File: src/rtl/mem_copy_pkg.sv
// Shared state encoding and default sizes for the memory copy engine.
// The optional fill feature is enabled by defining MEM_COPY_FILL_EN (see mem_copy_engine).
package mem_copy_pkg;

    typedef enum logic [1:0] {
        IDLE  = 2'd0,
        RUN   = 2'd1,
        DRAIN = 2'd2,
        DONE  = 2'd3
    } mc_state_e;

    localparam int MC_DEPTH     = 16;
    localparam int MC_ADDR_W    = 4;
    localparam int MC_DATA_W    = 8;
    localparam int MC_LEN_W     = 5;
    localparam int MC_SYNC_READ = 0;

endpackage

File: src/rtl/mem_copy_rd_pipe.sv
// Delays the write-side enable/address so they line up with the memory's read data:
// pass-through for an asynchronous-read memory, one register stage for a registered-address one.
module mem_copy_rd_pipe
    import mem_copy_pkg::*;
#(
    parameter int ADDR_W    = MC_ADDR_W,
    parameter int SYNC_READ = MC_SYNC_READ
) (
    input  logic              clock,
    input  logic              reset,
    input  logic              issue_en,
    input  logic [ADDR_W-1:0] issue_addr,
    output logic              wr_en,
    output logic [ADDR_W-1:0] wr_addr
);

    generate
        if (SYNC_READ != 0) begin : g_stage
            always_ff @(posedge clock) begin
                if (!reset) begin
                    wr_en   <= 1'b0;
                    wr_addr <= '0;
                end else begin
                    wr_en   <= issue_en;
                    wr_addr <= issue_addr;
                end
            end
        end else begin : g_pass
            logic unused_pass;
            assign unused_pass = clock ^ reset;

            always_comb begin
                wr_en   = issue_en;
                wr_addr = issue_addr;
            end
        end
    endgenerate

endmodule

File: src/rtl/mem_copy_engine.sv
// Copy initiator for one read lane and one write lane of a packed multi-port memory.
// Define MEM_COPY_FILL_EN to enable pattern-fill commands (cmd_fill / cmd_pattern).
module mem_copy_engine
    import mem_copy_pkg::*;
#(
    parameter int DEPTH     = MC_DEPTH,
    parameter int ADDR_W    = MC_ADDR_W,
    parameter int DATA_W    = MC_DATA_W,
    parameter int LEN_W     = MC_LEN_W,
    parameter int SYNC_READ = MC_SYNC_READ
) (
    input  logic              clock,
    input  logic              reset,
    // Handshake: a command transfers on a clock edge where cmd_valid && cmd_ready;
    // its fields are sampled only on that edge, and cmd_valid while busy is ignored.
    input  logic              cmd_valid,
    output logic              cmd_ready,
    input  logic [ADDR_W-1:0] cmd_src,
    input  logic [ADDR_W-1:0] cmd_dst,
    input  logic [LEN_W-1:0]  cmd_len,
    input  logic              cmd_fill,
    input  logic [DATA_W-1:0] cmd_pattern,
    output logic              mem_rd_en,
    output logic [ADDR_W-1:0] mem_rd_addr,
    input  logic [DATA_W-1:0] mem_rd_data,
    output logic              mem_wr_en,
    output logic              mem_wr_mask,
    output logic [ADDR_W-1:0] mem_wr_addr,
    output logic [DATA_W-1:0] mem_wr_data,
    output logic              busy,
    output logic              done,
    output logic [LEN_W-1:0]  words_done,
    output mc_state_e         dbg_state
);

    mc_state_e         state;
    logic [LEN_W-1:0]  remain_q;
    logic              iss_en_q;
    logic [ADDR_W-1:0] iss_addr_q;
    logic              fill_act;
    logic              fill_cmd;
    logic [DATA_W-1:0] fill_data;
    logic              pipe_in_en;
    logic              pipe_wr_en;
    logic [ADDR_W-1:0] pipe_wr_addr;

    assign dbg_state = state;

`ifdef MEM_COPY_FILL_EN
    logic              fill_q;
    logic [DATA_W-1:0] pattern_q;

    always_ff @(posedge clock) begin
        if (!reset) begin
            fill_q    <= 1'b0;
            pattern_q <= '0;
        end else if (cmd_valid && cmd_ready) begin
            fill_q    <= cmd_fill;
            pattern_q <= cmd_pattern;
        end
    end

    assign fill_cmd  = cmd_fill;
    assign fill_act  = fill_q;
    assign fill_data = pattern_q;
`else
    logic unused_fill;
    assign unused_fill = cmd_fill ^ (^cmd_pattern);
    assign fill_cmd    = 1'b0;
    assign fill_act    = 1'b0;
    assign fill_data   = '0;
`endif

    // Fill writes need no read data, so they bypass the alignment stage.
    assign pipe_in_en = iss_en_q & ~fill_act;

    mem_copy_rd_pipe #(
        .ADDR_W    (ADDR_W),
        .SYNC_READ (SYNC_READ)
    ) u_rd_pipe (
        .clock      (clock),
        .reset      (reset),
        .issue_en   (pipe_in_en),
        .issue_addr (iss_addr_q),
        .wr_en      (pipe_wr_en),
        .wr_addr    (pipe_wr_addr)
    );

    always_comb begin
        if (fill_act) begin
            mem_wr_en   = iss_en_q;
            mem_wr_addr = iss_addr_q;
            mem_wr_data = fill_data;
        end else begin
            mem_wr_en   = pipe_wr_en;
            mem_wr_addr = pipe_wr_addr;
            mem_wr_data = mem_rd_data;
        end
        if (!mem_wr_en) begin
            mem_wr_addr = '0;
            mem_wr_data = '0;
        end
        mem_wr_mask = mem_wr_en;
    end

    always_ff @(posedge clock) begin
        if (!reset) begin
            state       <= IDLE;
            cmd_ready   <= 1'b1;
            busy        <= 1'b0;
            done        <= 1'b0;
            words_done  <= '0;
            mem_rd_en   <= 1'b0;
            mem_rd_addr <= '0;
            iss_en_q    <= 1'b0;
            iss_addr_q  <= '0;
            remain_q    <= '0;
        end else begin
            done <= 1'b0;
            if (mem_wr_en) begin
                words_done <= words_done + LEN_W'(1);
            end
            unique case (state)
                // DONE already shows cmd_ready, so a new command may start there.
                IDLE, DONE: begin
                    state <= IDLE;
                    if (cmd_valid && cmd_ready) begin
                        words_done <= '0;
                        if (cmd_len == '0) begin
                            state <= DONE;
                            done  <= 1'b1;
                        end else begin
                            state       <= RUN;
                            cmd_ready   <= 1'b0;
                            busy        <= 1'b1;
                            mem_rd_en   <= ~fill_cmd;
                            mem_rd_addr <= cmd_src;
                            iss_en_q    <= 1'b1;
                            iss_addr_q  <= cmd_dst;
                            remain_q    <= cmd_len;
                        end
                    end
                end
                RUN: begin
                    if (remain_q == LEN_W'(1)) begin
                        mem_rd_en <= 1'b0;
                        iss_en_q  <= 1'b0;
                        if (fill_act || SYNC_READ == 0) begin
                            state     <= DONE;
                            done      <= 1'b1;
                            cmd_ready <= 1'b1;
                            busy      <= 1'b0;
                        end else begin
                            state <= DRAIN;
                        end
                    end else begin
                        remain_q    <= remain_q - LEN_W'(1);
                        mem_rd_addr <= mem_rd_addr + ADDR_W'(1);
                        iss_addr_q  <= iss_addr_q + ADDR_W'(1);
                    end
                end
                DRAIN: begin
                    state     <= DONE;
                    done      <= 1'b1;
                    cmd_ready <= 1'b1;
                    busy      <= 1'b0;
                end
                default: state <= IDLE;
            endcase
        end
    end

endmodule

File: config.mk
export PLATFORM = asap7
export DESIGN_NAME = mem_copy_engine
export DESIGN_NICKNAME = d
export VERILOG_FILES = /design/src/rtl/mem_copy_pkg.sv /design/src/rtl/mem_copy_rd_pipe.sv /design/src/rtl/mem_copy_engine.sv
export SDC_FILE = /design/constraint.sdc
export NUM_CORES = 1
export LEC_CHECK = 0
export BUFFER_PORTS_ARGS = -buffer_cell BUFx2_ASAP7_75t_R
export CELL_PAD_IN_SITES_DETAIL_PLACEMENT = 2
export CELL_PAD_IN_SITES_GLOBAL_PLACEMENT = 2
export CORE_MARGIN = 0.75
export CORE_UTILIZATION = 25
export CORNER = TC
export CTS_BUF_LIST = BUFx8_ASAP7_75t_R BUFx16f_ASAP7_75t_R
export CTS_CLUSTER_SIZE = 20
export DETAILED_ROUTE_END_ITERATION = 10
export PLACE_DENSITY_LB_ADDON = 0.1
export SETUP_SLACK_MARGIN = 10.0
export SLEW_MARGIN = 10
export SYNTH_ARGS = -nofsm -noshare
export SYNTH_HDL_FRONTEND = slang
export SYNTH_HIERARCHICAL = 1
export SYNTH_MINIMUM_KEEP_SIZE = 0
export SYNTH_SLANG_ARGS = --single-unit
File: constraint.sdc
# times in ps, capacitances in fF
create_clock -name clock -period 565 [get_ports clock]
set_input_delay 56.5 -clock clock [delete_from_list [all_inputs] [get_ports clock]]
set_output_delay 56.5 -clock clock [all_outputs]
set_load 10 [all_outputs]
==> results of run 1 <==
==> how the worst min path moves through the flow <==
| stage | start | endpoint | slack [ps] | cells after the start |
|---|---|---|---|---|
| final | cmd_len[0] | remain_q[0]$_SDFFE_PN0P_ | 49 | 3 |
| after global routing | cmd_valid | dbg_state[0]$_SDFFE_PN0P_ | 49 | 3 |
| after CTS | cmd_len[0] | remain_q[0]$_SDFFE_PN0P_ | 49 | 3 |
| after detailed placement | words_done[3]$_SDFF_PN0_ | words_done[3]$_SDFF_PN0_ | 70 | 2 |
| after global placement | words_done[3]$_SDFF_PN0_ | words_done[3]$_SDFF_PN0_ | 68 | 2 |
| after floorplan | words_done[3]$_SDFF_PN0_ | words_done[3]$_SDFF_PN0_ | 66 | 2 |
==> cell families (layout without fill, tap and decap cells) <==
logic type             Yosys count  in the layout  share of synthesized area
flip-flops                      24             24                      0.328
AND/OR/NAND/NOR                 55             55                      0.234
buffers and inverters           41             81                      0.133
XOR/XNOR                         4              4                     0.0307
AO/OA/AOI/OAI                   56             56                      0.275
==> layout make-up <==
class                   instances  area share
inverters                      25      0.0432
multi-input cells             115       0.443
clock buffers                   3      0.0202
flip-flops and latches         24       0.269
well taps                      68      0.0762
repair buffers                 52       0.146
clock inverters                 1     0.00280
==> power breakdown <==
group,internal [mW],switching (mW)
logic,0.0495,0.0865
clock network,0.0189,0.0176
registers,0.0702,0.0112
total,0.139,0.115
==> critical path: stages (launching register included) <==
cell	delay [ps]
DFFHQNx1_ASAP7_75t_R	85
XNOR2x1_ASAP7_75t_R	39
AND4x1_ASAP7_75t_R	65
AO21x2_ASAP7_75t_R	58
OAI21x1_ASAP7_75t_R	19
AO32x2_ASAP7_75t_R	41
==> registers in the layout, summed over array words and instances, names as in the netlist <==
register,cells
remain_q,5
words_done,5
iss_addr_q,4
mem_rd_addr,4
dbg_state,2
busy,1
cmd_ready,1
done,1
iss_en_q,1
==> Yosys cell counts, drive strengths merged <==
cell	number
INV	25
DFFHQN	24
AND2	21
OA21	18
AO21	17
BUF	16
AND3	10
AOI21	9
NAND2	9
AO32	5
OAI21	4
NOR2	3
OA211	3
OR3	3
XNOR2	3
AND4	2
AND5	2
OR4	2
OR5	2
OR2	1
XOR2	1
==> per-stage QoR <==
stage	worst slack [ps]	instance area (µm²)	total power, mW
after floorplan	251	21.3	0.211
after global placement	246	25.4	0.219
after detailed placement	242	25.4	0.221
after CTS	244	26.0	0.257
after global routing	236	26.0	0.265
final	250	26.0	0.254
==> routing by layer <==
layer / track usage / vias up
M1: - / 678
M7: 0 / -
M5: 0.0172 / 0
M4: 0.0194 / 21
M2: 0.126 / 885
M3: 0.122 / 69
M6: 0 / 0
==> results.txt, run 1 <==
Result of the run -> finished, final reports clean
Category of the most critical setup path -> reg -> reg
Worst flop-to-flop path endpoint -> remain_q[3]$_SDFFE_PN0P_
Kind of capture point of the worst setup path -> flip-flop
Average instance area after synthesis -> 0.119 µm²
Remaining max-slew budget at the tightest pin -> 0.450
Max rail drop VDD -> 1.93 mV
CTS buffer count -> 3
Count of buffers added by post-CTS timing repair for setup -> 0
Sequential cell area -> 7.00 µm²
H-tree levels -> 1
Commonest non-fill, non-tap cell in the layout -> BUFx2_ASAP7_75t_R
Final period utilization -> 0.558
Destination of the critical timing path -> remain_q[3]$_SDFFE_PN0P_
Commonest cells after routing, fill and taps aside -> BUFx2_ASAP7_75t_R, DFFHQNx1_ASAP7_75t_R, INVx1_ASAP7_75t_R, AND2x2_ASAP7_75t_R, OA21x2_ASAP7_75t_R
Vias in the first global route -> 1792
Total congestion overflow after global routing -> 0
Number of top-level pins -> 62
Synth top area cells -> DFFHQNx1_ASAP7_75t_R, AND2x2_ASAP7_75t_R, OA21x2_ASAP7_75t_R, AO21x1_ASAP7_75t_R, AOI21x1_ASAP7_75t_R
Height of the die -> 10.7 µm
Clock period minus final worst setup slack -> 315 ps
Clock Latency Late Sink -> 47 ps
Number of cells traversed by the worst register-to-register path -> 5
Quantity of I/O buffers inserted on ports -> 52
Detail Route Antenna Nets -> 0
Ys Warns -> 33
Maximum achievable frequency -> 3170 MHz
Setup Total Neg Slack -> 0 ps
Wirelength per Cell -> 1.83 µm
WL M4 -> 37 µm
Global-route wire length before repair -> 858 µm
Maximum buffer depth of the clock tree -> 2
Length of the first detailed-routing pass in iterations -> 3
Non-Filler Instances -> 288
Gp weighted congestion -> 0.511
Fin util -> 0.307
Post-CTS Hold Buffers -> 0
Number of resized instances in the post-cts repair step -> 0
Largest fanout of any net on the critical path -> 15
Ratio of total power to cell area -> 9760 mW/mm²
Worst setup path startpoint -> dbg_state[1]$_SDFFE_PN0P_
# fillers -> 506
DRC -> 0
Inserted Diodes -> 0
Clock transition at the registers of the reported paths -> 19 ps
Total setup violations reported at the end of the flow -> 0
Multi-input logic area -> 11.5 µm²
Core Rows -> 34
Transition at the pin with the smallest max-transition slack -> 176 ps
Cell count after placement -> 284
Unique masters post-synth -> 29
Floorplan die width -> 10.7 µm
Static Leak -> 22.9 nW
Post-route M2 wirelength -> 223 µm
Layout area overhead -> 21.9%
Worst hold path class -> in -> reg
Total half-perimeter wirelength after legalization and detailed placement -> 402 µm
Post-synthesis instance total -> 180
Sequential-to-total area share from yosys stat -> 0.328
Initial core utilization -> 0.252
Required time reported for the critical path endpoint -> 609 ps
Type of origin of the critical path -> flip-flop
Mapped cell area -> 21.3 µm²
CTS tree -> done
Final Hold Viols -> 0
Highest metal used -> M5
Pin count of the biggest net entering global routing -> 27
Launching point of the worst reg2reg path -> dbg_state[1]$_SDFFE_PN0P_
Total routing resource utilization after global routing -> 0.0588
Setup slack of the most critical reg-to-reg path -> 250 ps
Fin nets -> 254
Fin. max-slew vios -> 0
Cell taking the most area after synthesis -> DFFHQNx1_ASAP7_75t_R
Tightest hold margin -> 49.4 ps
Clock net sink count -> 24
M3 routed wirelength -> 249 µm
Setup repair after global routing missed its margin -> false
Register bit count reported by yosys -> 24
Post-synth net total -> 213
Via density -> 5.74
Via count of the routed design -> 1653
Top-area cell type share of the netlist area -> 0.328
Std-Cell Core Area -> 84.8 µm²
Ratio of cells with drive above 1 in the final layout -> 0.505
Data arrival time at the worst-slack endpoint -> 359 ps
Worst Clk Skew -> 2.15 ps
MaxCap Viol Count -> 0
Total wire length after detailed routing -> 527 µm
Count of routing violations after the opening detailed-route iteration -> 19
Cell at the root of the clock tree -> BUFx8_ASAP7_75t_R
Die area -> 115 µm²
(Power assumes the default switching activity.)
==> inputs of run 2 (changes only) <==
==> constraint.sdc (replaced) <==
# times in ps, capacitances in fF
create_clock -name clock -period 290 [get_ports clock]
set_input_delay 29 -clock clock [delete_from_list [all_inputs] [get_ports clock]]
set_output_delay 29 -clock clock [all_outputs]
set_load 10 [all_outputs]
==> run 2 against run 1 <==
Effect of this change:
- clock power increased by 96%
- critical endpoint is now remain_q[1]$_SDFFE_PN0P_
- first-iteration DRC count decreased by 11%
- worst setup slack lost 220 ps
- non-clock buffer count grew 11
==> results.txt, run 2 (synthesis results as in run 1) <==
Floorplan die width -> 10.7 µm (unchanged)
Commonest cells after routing, fill and taps aside -> BUFx2_ASAP7_75t_R, DFFHQNx1_ASAP7_75t_R, INVx1_ASAP7_75t_R, AND2x2_ASAP7_75t_R, OA21x2_ASAP7_75t_R
Total congestion overflow after global routing -> 0 (unchanged)
Fin nets -> 265 (+4.3%)
Largest fanout of any net on the critical path -> 6 (-9)
Final non-filler cell area -> 27.1 µm² (+4.2%)
Result of the run -> finished, final reports clean
Data arrival time at the worst-slack endpoint -> 299 ps (-60 ps)
Clock power share -> 0.137 (-0.007)
# fillers -> 508 (+0.40%)
MaxCap Viol Count -> 0 (unchanged)
Inserted Diodes -> 0 (unchanged)
Gp weighted congestion -> 0.495 (-3.2%)
Fin. max-slew vios -> 0 (unchanged)
DRC -> 0 (unchanged)
Post-route M2 wirelength -> 210 µm (-5.8%)
Kind of capture point of the worst setup path -> flip-flop
CP peak stage delay -> 70 ps (-15 ps)
List of cells traversed by the critical path -> INVx1, OR5x2, AO21x2, BUFx3, OAI21x1, AO32x2
Sequential Power Share -> 0.296 (-0.025)
CTS tree -> done
Setup Total Neg Slack -> 0 ps (unchanged)
Cell at the root of the clock tree -> BUFx8_ASAP7_75t_R
Cell-internal power -> 290 µW (+110%)
Pin count of the biggest net entering global routing -> 27 (unchanged)
Commonest non-fill, non-tap cell in the layout -> BUFx2_ASAP7_75t_R
Max rail drop VDD -> 3.35 mV (+73%)
M3 routed wirelength -> 264 µm (+6.0%)
Total half-perimeter wirelength after legalization and detailed placement -> 415 µm (+3.3%)
Std-Cell Core Area -> 84.8 µm² (unchanged)
Multi-input logic area -> 11.5 µm² (unchanged)
Height of the die -> 10.7 µm (unchanged)
Quantity of I/O buffers inserted on ports -> 52 (unchanged)
Number of top-level pins -> 62 (unchanged)
Number of resized instances in the post-cts repair step -> 0 (unchanged)
Core Rows -> 34 (unchanged)
Clock Latency Late Sink -> 47 ps (about the same)
Clock transition at the registers of the reported paths -> 19 ps (about the same)
Switching power summed over all nets -> 230 µW (+100%)
Total routing resource utilization after global routing -> 0.0582 (-0.000547)
Via density -> 5.78 (+0.63%)
Final period utilization -> 0.909 (+0.351)
Fin util -> 0.320 (+0.0129)
Slowest stage cell on the critical path -> OR5x2_ASAP7_75t_R
Maximum achievable frequency -> 3800 MHz (+20%)
Type of origin of the critical path -> flip-flop
Count of routing violations after the opening detailed-route iteration -> 17 (-2)
Via count of the routed design -> 1727 (+4.5%)
Setup repair after global routing missed its margin -> false
Initial core utilization -> 0.252 (unchanged)
Remaining max-slew budget at the tightest pin -> 0.708 (+0.258)
CTS buffer count -> 3 (unchanged)
Ratio of total power to cell area -> 19200 mW/mm² (+97%)
Static Leak -> 24.5 nW (+7.1%)
Area of placed instances -> 26.1 µm² (+2.8%)
Share of power burned in combinational logic -> 0.566 (+0.031)
H-tree levels -> 1 (unchanged)
Largest registers ranked by flip-flop count -> remain_q: 5 flops, words_done: 5 flops
Total wire length after detailed routing -> 534 µm (+1.3%)
Sequential cell area -> 7.00 µm² (unchanged)
Switching part of the total power -> 0.442 (-0.0117)
Die area -> 115 µm² (unchanged)
Global-route wire length before repair -> 843 µm (-1.7%)
Required time reported for the critical path endpoint -> 326 ps (-284 ps)
Category of the most critical setup path -> reg -> reg
WL M4 -> 42 µm (+14%)
Transition at the pin with the smallest max-transition slack -> 93.4 ps (-82.6 ps)
Maximum buffer depth of the clock tree -> 2 (unchanged)
Ratio of cells with drive above 1 in the final layout -> 0.532 (+0.0279)
Clock net sink count -> 24 (unchanged)
Worst hold path class -> in -> reg
Total setup violations reported at the end of the flow -> 0 (unchanged)
Vias in the first global route -> 1820 (+1.6%)
Clock period minus final worst setup slack -> 264 ps (-51.8 ps)
Layout area overhead -> 27.0%
Length of the first detailed-routing pass in iterations -> 2 (-1)
Worst Clk Skew -> 2.04 ps (-0.112 ps)
Wirelength per Cell -> 1.79 µm (-2.4%)
Final Hold Viols -> 0 (unchanged)
Detail Route Antenna Nets -> 0 (unchanged)
==> run 2: cell types whose count changed in the layout (fill, tap and decap cells not counted), sizes merged <==
cell,change
BUF,+11
==> run 2: final cells by class <==
type,instances,share of cell area
Clock inverter,1,0.00269
Timing Repair Buffer,63,0.180
Sequential cell,24,0.258
Clock buffer,3,0.0194
Inverter,25,0.0420
Multi-Input combinational cell,115,0.425
Tap cell,68,0.0732
==> run 2: path summary, 6_finish.rpt <==
check                           startpoint                        to  slack (ps)  cells past startpoint
setup reg to reg  remain_q[3]$_SDFFE_PN0P_  remain_q[1]$_SDFFE_PN0P_          26                      6
hold reg to reg   words_done[3]$_SDFF_PN0_  words_done[3]$_SDFF_PN0_          69                      2
setup / recovery  remain_q[3]$_SDFFE_PN0P_  remain_q[1]$_SDFFE_PN0P_          26                      6
hold / removal                  cmd_len[0]  remain_q[0]$_SDFFE_PN0P_          20                      3
==> run 2: per-layer routing <==
metal | global-route usage | part of all wire | up-vias
M6 | 0 | 0 | 0
M4 | 0.0208 | 0.079 | 22
M5 | 0.0172 | 0.032 | 0
M7 | 0 | 0 | -
M3 | 0.128 | 0.49 | 88
M2 | 0.115 | 0.39 | 917
M1 | - | - | 700
==> run 2: power groups by stage <==
stage	clock, mW	sequential [mW]	combinational (mW)
final	0.0716	0.154	0.295
after global placement	0	0.158	0.281
after CTS	0.0734	0.155	0.285
after detailed placement	0	0.158	0.284
after global routing	0.0762	0.156	0.307
after floorplan	0	0.156	0.256
==> run 2: worst max-delay path, delay by kind of cell, from the launching register on <==
kind / cells / cell delay (ps)
compound gates: 3 / 78
simple gates: 1 / 70
flops: 1 / 60
buf+inv: 2 / 42
==> run 2: repair_timing <==
item                                    CTS  global route
endpoints found under the setup margin    0             1
setup buffers                             0             3
hold buffers                              0             0
==> run 2: metrics by stage <==
step | total power, mW | hold slack (ps) | cells | setup slack, ps
final | 0.521 | 19.5 | 299 | 26.5
after global routing | 0.540 | 19.3 | 299 | 18.5
after CTS | 0.513 | 18.9 | 296 | 20.2
after detailed placement | 0.442 | 69.4 | 292 | 16.4
after global placement | 0.439 | 68.5 | 292 | 17.3
after floorplan | 0.412 | 51.8 | 180 | 12.8
